==> config.mk <==
export PLATFORM = ihp-sg13g2
export DESIGN_NAME = mmio_console_tx
export DESIGN_NICKNAME = d
export VERILOG_FILES = /design/src/rtl/mmio_console_tx.sv
export SDC_FILE = /design/constraint.sdc
export NUM_CORES = 1
export LEC_CHECK = 0
export BUFFER_PORTS_ARGS = -buffer_cell sg13g2_buf_2
export CAP_MARGIN = 10
export CORE_MARGIN = 20
export CORE_UTILIZATION = 50
export CTS_CLUSTER_DIAMETER = 100
export DETAILED_ROUTE_END_ITERATION = 6
export PLACE_DENSITY = 0.8
export SLEW_MARGIN = 20
export SYNTH_ARGS = -nofsm -noshare
export SYNTH_HDL_FRONTEND = slang
export SYNTH_SLANG_ARGS = --single-unit
==> constraint.sdc <==
create_clock -name clk -period 3.2 [get_ports clk]
set_input_delay 0.16 -clock clk [delete_from_list [all_inputs] [get_ports clk]]
set_output_delay 0.16 -clock clk [all_outputs]
set_load 0.05 [all_outputs]
==> src/rtl/mmio_console_tx.sv <==
// Memory-mapped UART 8N1 console transmitter: a CPU store pushes a byte into a FIFO, and a serializer drains it onto tx.
// Optional macro MMIO_CONSOLE_TX_COUNT_EN exports the FIFO count in STATUS[15:8].
module mmio_console_tx #(
  parameter logic [31:0] BASE_ADDR    = 32'hFFFF_0000,
  parameter int unsigned FIFO_DEPTH   = 8,
  parameter int unsigned CLKS_PER_BIT = 16
) (
  input  logic        clk,
  input  logic        reset,
  input  logic [31:0] address,
  input  logic        port2isStore,
  input  logic [31:0] inw,
  output logic        hit,
  output logic [31:0] outw,
  output logic        tx
);

  localparam int unsigned AW = $clog2(FIFO_DEPTH);
  localparam int unsigned CW = AW + 1;
  localparam int unsigned BW = $clog2(CLKS_PER_BIT);

  typedef enum logic [1:0] {S_IDLE, S_START, S_DATA, S_STOP} state_t;

  state_t          r_state;
  logic [BW-1:0]   r_baud;
  logic [2:0]      r_bit;
  logic [7:0]      r_shift;
  logic            r_tx;
  logic [7:0]      r_mem [FIFO_DEPTH];
  logic [AW-1:0]   r_wr_ptr;
  logic [AW-1:0]   r_rd_ptr;
  logic [CW-1:0]   r_count;
  logic            r_ovf;

  logic            w_full;
  logic            w_empty;
  logic            w_busy;
  logic            w_wr_tx;
  logic            w_wr_st;
  logic            w_push_ok;
  logic            w_push_rej;
  logic            w_ovf_clr;
  logic            w_baud_end;
  logic            w_pop;
  logic [7:0]      w_rd_data;
  logic [7:0]      w_cnt_field;
  logic [31:0]     w_status;
  logic            w_unused_bits;

  assign hit        = (address[31:3] == BASE_ADDR[31:3]);
  assign w_wr_tx    = hit && port2isStore && !address[2];
  assign w_wr_st    = hit && port2isStore && address[2];
  assign w_full     = (r_count == CW'(FIFO_DEPTH));
  assign w_empty    = (r_count == '0);
  assign w_busy     = (r_state != S_IDLE);
  assign w_push_ok  = w_wr_tx && !w_full;
  assign w_push_rej = w_wr_tx && w_full;
  assign w_ovf_clr  = w_wr_st && inw[3];
  assign w_baud_end = (r_baud == BW'(CLKS_PER_BIT - 1));
  // Pops come only from IDLE or the last cycle of STOP, and only against the registered count.
  assign w_pop      = !w_empty && ((r_state == S_IDLE) || ((r_state == S_STOP) && w_baud_end));
  assign w_rd_data  = r_mem[r_rd_ptr];
  assign w_unused_bits = &{1'b0, address[1:0], inw[31:8]};

`ifdef MMIO_CONSOLE_TX_COUNT_EN
  assign w_cnt_field = 8'(r_count);
`else
  assign w_cnt_field = 8'h00;
`endif

  assign w_status = {16'h0000, w_cnt_field, 4'h0, r_ovf, w_busy, w_empty, w_full};
  assign outw     = (hit && address[2]) ? w_status : '0;
  assign tx       = r_tx;

  always_ff @(posedge clk) begin
    if (w_push_ok) begin
      r_mem[r_wr_ptr] <= inw[7:0];
    end
  end

  always_ff @(posedge clk) begin
    if (reset) begin
      r_wr_ptr <= '0;
      r_rd_ptr <= '0;
      r_count  <= '0;
      r_ovf    <= 1'b0;
    end else begin
      if (w_push_ok) r_wr_ptr <= r_wr_ptr + AW'(1);
      if (w_pop)     r_rd_ptr <= r_rd_ptr + AW'(1);
      case ({w_push_ok, w_pop})
        2'b10:   r_count <= r_count + CW'(1);
        2'b01:   r_count <= r_count - CW'(1);
        default: r_count <= r_count;
      endcase
      if (w_ovf_clr)       r_ovf <= 1'b0;
      else if (w_push_rej) r_ovf <= 1'b1;
    end
  end

  always_ff @(posedge clk) begin
    if (reset) begin
      r_state <= S_IDLE;
      r_baud  <= '0;
      r_bit   <= '0;
      r_shift <= '0;
      r_tx    <= 1'b1;
    end else begin
      case (r_state)
        S_IDLE: begin
          r_tx <= 1'b1;
          if (w_pop) begin
            r_shift <= w_rd_data;
            r_baud  <= '0;
            r_state <= S_START;
            r_tx    <= 1'b0;
          end
        end
        S_START: begin
          if (w_baud_end) begin
            r_baud  <= '0;
            r_bit   <= '0;
            r_state <= S_DATA;
            r_tx    <= r_shift[0];
          end else begin
            r_baud <= r_baud + BW'(1);
          end
        end
        S_DATA: begin
          if (w_baud_end) begin
            r_baud <= '0;
            if (r_bit == 3'd7) begin
              r_state <= S_STOP;
              r_tx    <= 1'b1;
            end else begin
              r_bit   <= r_bit + 3'd1;
              r_shift <= {1'b0, r_shift[7:1]};
              r_tx    <= r_shift[1];
            end
          end else begin
            r_baud <= r_baud + BW'(1);
          end
        end
        S_STOP: begin
          if (w_baud_end) begin
            r_baud <= '0;
            if (w_pop) begin
              r_shift <= w_rd_data;
              r_state <= S_START;
              r_tx    <= 1'b0;
            end else begin
              r_state <= S_IDLE;
              r_tx    <= 1'b1;
            end
          end else begin
            r_baud <= r_baud + BW'(1);
          end
        end
        default: begin
          r_state <= S_IDLE;
          r_tx    <= 1'b1;
        end
      endcase
    end
  end

endmodule

==> results of run 1 <==
-- cells by family after synthesis --
family / count (synthesis) / share of synthesized area, %
XOR/XNOR: 9 / 1.430
AO/OA/AOI/OAI: 44 / 4.923
other: 2 / 0.1589
AND/OR/NAND/NOR: 122 / 13.30
flip-flops: 96 / 51.47
multiplexers: 88 / 20.97
buffers and inverters: 78 / 7.744
-- worst paths after layout --
kind,start,end,slack (ps)
max,r_baud[2]$_SDFFE_PP0P_,r_shift[5]$_SDFFE_PP0P_,1400
min,inw[4],r_mem[7][4]$_DFFE_PP_,70
max reg2reg,r_baud[2]$_SDFFE_PP0P_,r_shift[5]$_SDFFE_PP0P_,1400
min reg2reg,r_shift[7]$_SDFFE_PP0P_,r_shift[7]$_SDFFE_PP0P_,300
-- metal layers --
metal / GRT usage [%] / share of wire [%] / wire length, µm / vias up
Metal1: - / - / - / 1748
Metal2: 18.00 / 58 / 8732 / 1531
Metal3: 9.850 / 40 / 5936 / 52
Metal4: 0 / 2.1 / 314 / 0
Metal5: 0 / 0 / 0 / -
-- registers in the layout (all words and copies together) (netlist names), named ones only --
register	flops
r_ovf	1
r_baud	4
tx	1
r_shift	8
r_wr_ptr	3
r_state	2
r_rd_ptr	3
r_bit	3
r_mem	64
r_count	4
-- power by group --
part / internal (mW) / switching (mW)
Clock: 0.377 / 0.290
Combinational: 0.281 / 0.254
Sequential: 1.69 / 0.0495
Total: 2.35 / 0.593
-- area by class of cell --
type	instances	area (µm²)	share of cell area [%]
Multi-Input combinational cell	263	3712	36.00
Tie cell	124	899.9	8.726
Clock buffer	17	391.9	3.800
Timing Repair Buffer	66	562.5	5.454
Sequential cell	96	4703	45.60
Inverter	8	43.55	0.4222
-- cells in the final DEF, fill, tap and decap left out --
cell | synthesis | layout
nor3_2 | 7 | 7
and2_1 | 3 | 3
xor2_1 | 5 | 5
nand2b_1 | 16 | 16
nand3b_1 | 8 | 8
dfrbpq_1 | 96 | 96
tielo | 1 | 28
mux4_1 | 16 | 16
a221oi_1 | 4 | 4
buf_2 | 5 | 46
nor2b_1 | 7 | 7
or3_2 | 1 | 1
mux2_1 | 72 | 72
a21oi_2 | 1 | 1
nand3_1 | 14 | 14
nand4_1 | 8 | 8
inv_1 | 8 | 8
buf_1 | 51 | 20
tiehi | 1 | 96
or2_1 | 3 | 3
nor2_1 | 28 | 28
nor4_2 | 5 | 5
or3_1 | 1 | 1
buf_8 | 5 | 16
a22oi_1 | 3 | 3
xnor2_1 | 4 | 4
buf_4 | 9 | 1
a21oi_1 | 8 | 8
and3_1 | 1 | 1
nand2_1 | 15 | 15
o21ai_1 | 23 | 23
a21o_1 | 5 | 5
and4_1 | 1 | 1
nor3_1 | 2 | 2
or4_1 | 2 | 2
-- per-stage QoR --
stage / power (mW) / utilization [%] / area [µm²] / std cells / setup WS, ps
2_1_floorplan: 2.242 / - / 10020 / 561 / 1570
3_3_place_gp: 2.282 / 55.60 / 9921 / 557 / 1182
3_5_place_dp: 2.291 / 55.60 / 9921 / 557 / 1108
4_1_cts: 2.954 / 57.79 / 10310 / 574 / 1386
5_1_grt: 3.047 / 57.79 / 10310 / 574 / 1204
6_report: 2.946 / 57.79 / 10310 / 574 / 1402
==> metrics.yaml, run 1 <==
cap_violations: 0
setup_tns_ps: 0
area_growth_pct: 12.87
totalWireLength_um: 14980
post-route-min-period_ps: 1798
io_buffers: 46
drtIter0Drc: 163
taps: 0
path_buf_inv: 1
postCtsSetupBuffers: 0
crit_family: "compound AO/OA/AOI/OAI gates"
grt_start_max_net_pins: 17
die_y_um: 175.2
clk_pin_slew_ps: 40
arrival_ps: 2000
routedWlPerCell_um: 26.10
vias_per_cell: 5.803
die-area_um2: 30690
end_kind: "register"
yosys_most_used_dff: "dfrbpq_1"
layout.nets: 643
ir_drop_mv: 2.295
clock_sinks: 96
grt_pass1_wl_um: 23440
io_pins: 101
gp_congestion: 0.4744
crit_slowest_cell: "a221oi_1"
layout-drive-gt1-share_pct: 13.41
grt-ovfl-total: 0
yosysWarnings: 1
required_ps: 3400
htree_levels: 4
synthCells: 439
cts-resized-gates: 0
root_buffer: "buf_4"
holdWs_ps: 67.64
max_slew.worst_pin.slew_ps: 738.3
cp.depth: 6
hold_depth: 2
hold_buffers: 0
power_density_nw_per_um2: 285.7
final_antenna_net_count: 0
numCtsBuffers: 17
synth.most_common_cell: "dfrbpq_1"
seq_area_frac_synth_pct: 51.47
die-width_um: 175.2
max_freq_ghz: 0.5561
yosys.area.top_type_share_pct: 51.47
slowest_delay_ps: 470
skew_ps: 3.695
rsz0062_at_grt: "no"
hold_path.class: "primary input to register"
max-clock-path-buffers: 2
dp_hpwl_um: 11300
drv_fanout: 1
num_vias: 3331
grt_pass1_vias: 3487
nFillCells: 920
design.core.area_um2: 17840
yosysUniqueCellTypes: 35
row_count: 35
maxSlewViolCount: 0
status: "finished, violations left"
p_leak_nw: 521.3
cp-start-kind: "register"
synth_top_area_cell: "dfrbpq_1"
finalCritPeriodShare_pct: 56.19
critPathKind: "register to register"
r2r_cells: 6
syn_avg_cell_area_um2: 20.81
antenna_found_initial: 0
finalHoldViolCount: 0
drcViolationCount: 0
synth-seq-cells: 96
synth.cell_area_um2: 9137
initial_core_util_pct: 51.20
synth_common_cells: "dfrbpq_1 (96), mux2_1 (72), buf_1 (51)"
clk_latency_ps: 340
synthTopCellsByArea: "dfrbpq_1 (51%), mux2_1 (14%), mux4_1 (6.7%)"
track_usage_pct: 6.718
failed_checks: "fanout limit"
worstPathMaxFanout: 7
maxSlewHeadroom_pct: 70.55
dr.pass1.iters: 4
cts_tree: "done"
num_antenna_cells: 0
final-setup-viol-count: 0
crit_path_cell_trace: "nand4_1, a221oi_1, buf_1, a21oi_2, or2_1, o21ai_1"
No activity file was read; power rests on OpenSTA's default activity.
==> run 2, diff against run 1 <==
--- a/config.mk
+++ b/config.mk
@@ -5,6 +5,7 @@
 export SDC_FILE = /design/constraint.sdc
 export NUM_CORES = 1
 export LEC_CHECK = 0
+export ABC_AREA = 1
 export BUFFER_PORTS_ARGS = -buffer_cell sg13g2_buf_2
 export CAP_MARGIN = 10
 export CORE_MARGIN = 20
==> constraint.sdc (replaced) <==
create_clock -name clk -period 1.8 [get_ports clk]
set_input_delay 0.09 -clock clk [delete_from_list [all_inputs] [get_ports clk]]
set_output_delay 0.09 -clock clk [all_outputs]
set_load 0.05 [all_outputs]
==> metrics.yaml, run 2 <==
arrival_ps: 1770
placedCellCount: 776
synthCells: 625
initial_core_util_pct: 51.86
row_count: 35
nFillCells: 984
syn_avg_cell_area_um2: 15.02
path_buf_inv: 1
critPathKind: "register to register"
grt_pass1_wl_um: 27060
synthTopCellsByArea: "dfrbpq_1 (50%), o21ai_1 (9.5%), nand2_1 (7.5%)"
failed_checks: "fanout limit"
max_freq_ghz: 0.6351
power_mw: 5.619
maxSlewHeadroom_pct: 85.55
r2r_cells: 7
yosysWarnings: 1
fin_util_pct: 60.03
swShare_pct: 24.35
clock_sinks: 96
synth_top_area_cell: "dfrbpq_1"
dp_hpwl_um: 13310
num_antenna_cells: 0
drtIter0Drc: 250
synth.most_common_cell: "o21ai_1"
layout_setup_ws_ps: 225.5
mostFrequentLayoutCells: "o21ai_1 (98), nand2_1 (97), dfrbpq_1 (96), tiehi (96), inv_1 (49)"
drv_fanout: 1
rsz0062_at_grt: "no"
layout-drive-gt1-share_pct: 16.58
grt_start_max_net_pins: 17
seqPwrFrac_pct: 57.8
routedWlPerCell_um: 21.21
grt-ovfl-total: 0
vias_per_cell: 5.387
postCtsSetupBuffers: 0
die-width_um: 177.0
layout.nets: 865
status: "finished, violations left"
power_switching_mw: 1.368
totalWireLength_um: 16880
clockPowerShare_pct: 21.0
layout_commonest_cell: "o21ai_1"
design.core.area_um2: 18100
gp_congestion: 0.5025
max-clock-path-buffers: 2
num_vias: 4288
cap_violations: 0
die-area_um2: 31330
grt_pass1_vias: 4415
finalCritPeriodShare_pct: 87.47
post-route-min-period_ps: 1574
final-setup-viol-count: 0
worstPathMaxFanout: 8
critical_path.most_common_cell: "nand2_2"
layout.cells.non_filler: 796
setup_tns_ps: 0
cts_tree: "done"
cp-start-kind: "register"
yosys.area.top_type_share_pct: 50.11
yosysUniqueCellTypes: 27
p_leak_nw: 496.8
synth_common_cells: "o21ai_1 (98), nand2_1 (97), dfrbpq_1 (96)"
hold_depth: 3
internal-power_mw: 4.251
crit_family: "simple AND/OR/NAND/NOR gates"
reg.largest.list: "r_mem: 64 flops, r_shift: 8 flops"
clk_pin_slew_ps: 40
required_ps: 2000
seq_area_frac_synth_pct: 50.11
dr.pass1.iters: 4
numCtsBuffers: 17
largest_register: "r_mem"
crit_path_cell_trace: "nor3_2, nand2_2, nand4_1, nor2_2, nand2_2, buf_2, o21ai_1"
maxSlewViolCount: 0
crit_slowest_cell: "nand4_1"
end_kind: "register"
synth-seq-cells: 96
htree_levels: 4
die_y_um: 177.0
drcViolationCount: 0
io_pins: 101
cp.depth: 7
yosys_most_used_dff: "dfrbpq_1"
synth.cell_area_um2: 9386
area_growth_pct: 15.75
io_buffers: 46
power_density_nw_per_um2: 517.2
final_antenna_net_count: 0
largest_reg_flops: 64
comb_power_share_pct: 21.3
clk_latency_ps: 330
root_buffer: "buf_4"
max_slew.worst_pin.slew_ps: 362.4
ir_drop_mv: 12.71
dp_slack_ps: 213.1
finalHoldViolCount: 0
antenna_found_initial: 0
cts-resized-gates: 0
slowest_delay_ps: 330
skew_ps: 3.422
track_usage_pct: 7.402
taps: 0
hold_path.class: "primary input to register"
run 2: changes by cell type in the layout (fill, tap and decap cells not counted), sizes merged, moves of 7 or more:
cell	before	now
nand2	15	135
o21ai	23	98
mux2	72	8
inv	8	59
nor2	28	60
a21oi	9	33
mux4	16	0
buf	83	97
nand3b	8	0
nor3	9	17
a22oi	3	10
nand4	8	1
run 2: routing by layer:
layer | vias to the layer above | routed length (µm) | track usage (%)
Metal1 | 2307 | - | -
Metal2 | 1881 | 9336 | 19.03
Metal3 | 92 | 7029 | 11.35
Metal4 | 8 | 493 | 0.1603
Metal5 | - | 25 | 0
run 2: what timing repair did:
action                     4_1_cts  5_1_grt
hold endpoints to repair         5        0
hold buffers                     3        0
setup endpoints to repair        0        0
run 2: area by class of cell:
type                            count  area, µm²  share of cell area, %
Sequential cell                    96       4703                  43.29
Tie cell                          124      899.9                  8.283
Multi-Input combinational cell    417       3794                  34.92
Inverter                           59      361.1                  3.323
Timing Repair Buffer               83      714.9                  6.580
Clock buffer                       17      391.9                  3.607
run 2: worst reg2reg max path: cells and delay by family, from the launching register on:
kind	cells	stage delay (ps)
flops	1	260
buf+inv	1	170
compound gates	1	120
simple gates	5	880
run 2: worst paths after layout:
| check | start | to | slack [ps] |
|---|---|---|---|
| worst min-delay path | inw[5] | r_mem[3][5]$_DFFE_PP_ | 60 |
| worst max register to register | r_count[0]$_SDFFE_PP0P_ | r_mem[3][3]$_DFFE_PP_ | 230 |
| worst min register to register | r_mem[2][2]$_DFFE_PP_ | r_mem[2][2]$_DFFE_PP_ | 290 |
| worst max-delay path | r_count[0]$_SDFFE_PP0P_ | r_mem[3][3]$_DFFE_PP_ | 230 |
run 2: power by group through the flow:
stage               clock, mW  sequential (mW)  combinational (mW)
floorplan                   0             3.26               0.946
CTS                      1.20             3.25                1.19
global placement            0             3.27                1.13
finish                   1.18             3.25                1.19
detailed placement          0             3.28                1.17
global route             1.28             3.26                1.34
run 2: logic make-up (layout without fill, tap and decap cells):
| family | after synthesis | after routing | synth area share, % |
|---|---|---|---|
| AND/OR/NAND/NOR | 258 | 258 | 23.51 |
| other | 2 | 124 | 0.1547 |
| multiplexers | 8 | 8 | 1.547 |
| XOR/XNOR | 1 | 1 | 0.1547 |
| flip-flops | 96 | 96 | 50.11 |
| buffers and inverters | 110 | 159 | 9.318 |
| AO/OA/AOI/OAI | 150 | 150 | 15.21 |
run 2: per-stage QoR:
step           hold slack, ps  instance area, µm²
2_1_floorplan           197.7               10270
3_3_place_gp            263.3               10420
6_report                55.18               10860
4_1_cts                 51.89               10860
3_5_place_dp            267.7               10420
5_1_grt                 64.83               10860
==> run 3, diff against run 2 <==
--- a/config.mk
+++ b/config.mk
@@ -5,12 +5,9 @@
 export SDC_FILE = /design/constraint.sdc
 export NUM_CORES = 1
 export LEC_CHECK = 0
-export ABC_AREA = 1
 export BUFFER_PORTS_ARGS = -buffer_cell sg13g2_buf_2
 export CAP_MARGIN = 10
-export CORE_MARGIN = 20
 export CORE_UTILIZATION = 50
-export CTS_CLUSTER_DIAMETER = 100
 export DETAILED_ROUTE_END_ITERATION = 6
 export PLACE_DENSITY = 0.8
 export SLEW_MARGIN = 20
==> metrics.yaml, run 3 (same netlist as run 1, synthesis figures left out) <==
taps: 0
layout.nets: 664
mostFrequentLayoutCells: "dfrbpq_1 (96), tiehi (96), mux2_1 (72)"
cap_violations: 0
skew_ps: 6.806
rsz0062_at_grt: "no"
setup_tns_ps: 0
placedCellCount: 569
reg.largest.list: "r_mem: 64 flops, r_shift: 8 flops"
die_y_um: 170.2
track_usage_pct: 7.333
ir_drop_mv: 5.013
row_count: 35
htree_levels: 4
gp_congestion: 0.4611
area_growth_pct: 15.75
critPathCapture: "r_rd_ptr[2]$_SDFFE_PP0P_"
drtIter0Drc: 148
maxSlewViolCount: 0
r2r_cells: 6
dp_hpwl_um: 11730
route.metal4.wl_um: 205
root_buffer: "buf_4"
cts-resized-gates: 0
clk_pin_slew_ps: 40
grt-ovfl-total: 0
design.core.area_um2: 17840
totalWireLength_um: 15300
required_ps: 2000
max_freq_ghz: 0.6951
r2r_slack_ps: 360
max-clock-path-buffers: 2
wl_metal2_um: 9043
io_buffers: 46
grt_pass1_vias: 3590
largest_register: "r_mem"
arrival_ps: 1630
p_leak_nw: 511.7
dr.pass1.iters: 4
num_antenna_cells: 0
drv_fanout: 1
finalCritPeriodShare_pct: 79.93
numCtsBuffers: 17
r2r_start: "r_baud[0]$_SDFFE_PP0P_"
vias_per_cell: 5.682
status: "finished, violations left"
num_vias: 3381
final_antenna_net_count: 0
clk_latency_ps: 340
cp-start-kind: "register"
failed_checks: "fanout limit"
grt_start_max_net_pins: 17
rr_endpoint: "r_rd_ptr[2]$_SDFFE_PP0P_"
layout.cells.non_filler: 595
max_slew.worst_pin.slew_ps: 441.3
antenna_found_initial: 0
initial_core_util_pct: 51.20
clock_sinks: 96
end_kind: "register"
worstPathMaxFanout: 8
hold_path.class: "primary input to register"
die-area_um2: 28960
maxSlewHeadroom_pct: 82.40
wl_metal3_um: 6055
layout-drive-gt1-share_pct: 14.29
critPathKind: "register to register"
power_density_nw_per_um2: 498.3
largest_reg_flops: 64
drcViolationCount: 0
post-route-min-period_ps: 1439
grt_pass1_wl_um: 24180
startpoint: "r_baud[0]$_SDFFE_PP0P_"
die-width_um: 170.2
io_pins: 101
routedWlPerCell_um: 25.72
cts_tree: "done"
finalHoldViolCount: 0
final-setup-viol-count: 0
-- run 3: worst min-delay path by stage --
stage	start	to	slack (ps)	cells after the start
after floorplan	address[2]	r_ovf$_SDFFE_PP0P_	250	2
after global placement	reset	r_baud[1]$_SDFFE_PP0P_	250	2
after detailed placement	reset	r_baud[1]$_SDFFE_PP0P_	260	2
after CTS	inw[0]	r_mem[5][0]$_DFFE_PP_	0.5	2
after global routing	inw[5]	r_mem[0][5]$_DFFE_PP_	8	2
final	inw[5]	r_mem[5][5]$_DFFE_PP_	20	2
-- run 3: per-stage QoR --
stage	util [%]	area, µm²	power, mW	setup slack (ps)	hold WS (ps)
3_5_place_dp	56.25	10040	4.102	192.6	258.5
2_1_floorplan	-	10020	3.987	310.3	252.5
5_1_grt	59.27	10580	5.461	207.8	8.492
6_report	59.27	10580	5.270	361.3	21.69
4_1_cts	58.99	10530	5.282	374.1	0.5020
3_3_place_gp	56.25	10040	4.068	246.1	252.0
-- run 3: final cells by class --
type	instances	area, µm²
multi-input cells	263	3712
clock buffers	17	391.9
fillers	889	7268
flip-flops and latches	96	4703
inverters	8	43.55
tie cells	124	899.9
repair buffers	87	825.6
-- run 3: layer usage --
layer	track usage [%]	vias up	share of wire [%]
Metal1	-	1794	-
Metal4	0	0	1.3
Metal3	10.38	62	40
Metal2	20.03	1525	59
Metal5	0	-	0
-- run 3: worst max-delay path, cell delays in order, from the launching register on --
cell and delay [ps]:
dfrbpq_1 240, nand4_1 170, a221oi_1 310, buf_1 230, nand3_1 140, xor2_1 120, nor2_1 90
-- run 3: what timing repair did --
item | 4_1_cts | 5_1_grt
hold buffers | 6 | 3
endpoints found under the hold margin | 21 | 8
setup buffers | 0 | 0
-- run 3: power breakdown --
part | switching (mW) | internal, mW
Sequential | 0.0753 | 3.01
Combinational | 0.486 | 0.521
Clock | 0.505 | 0.670
Total | 1.07 | 4.20
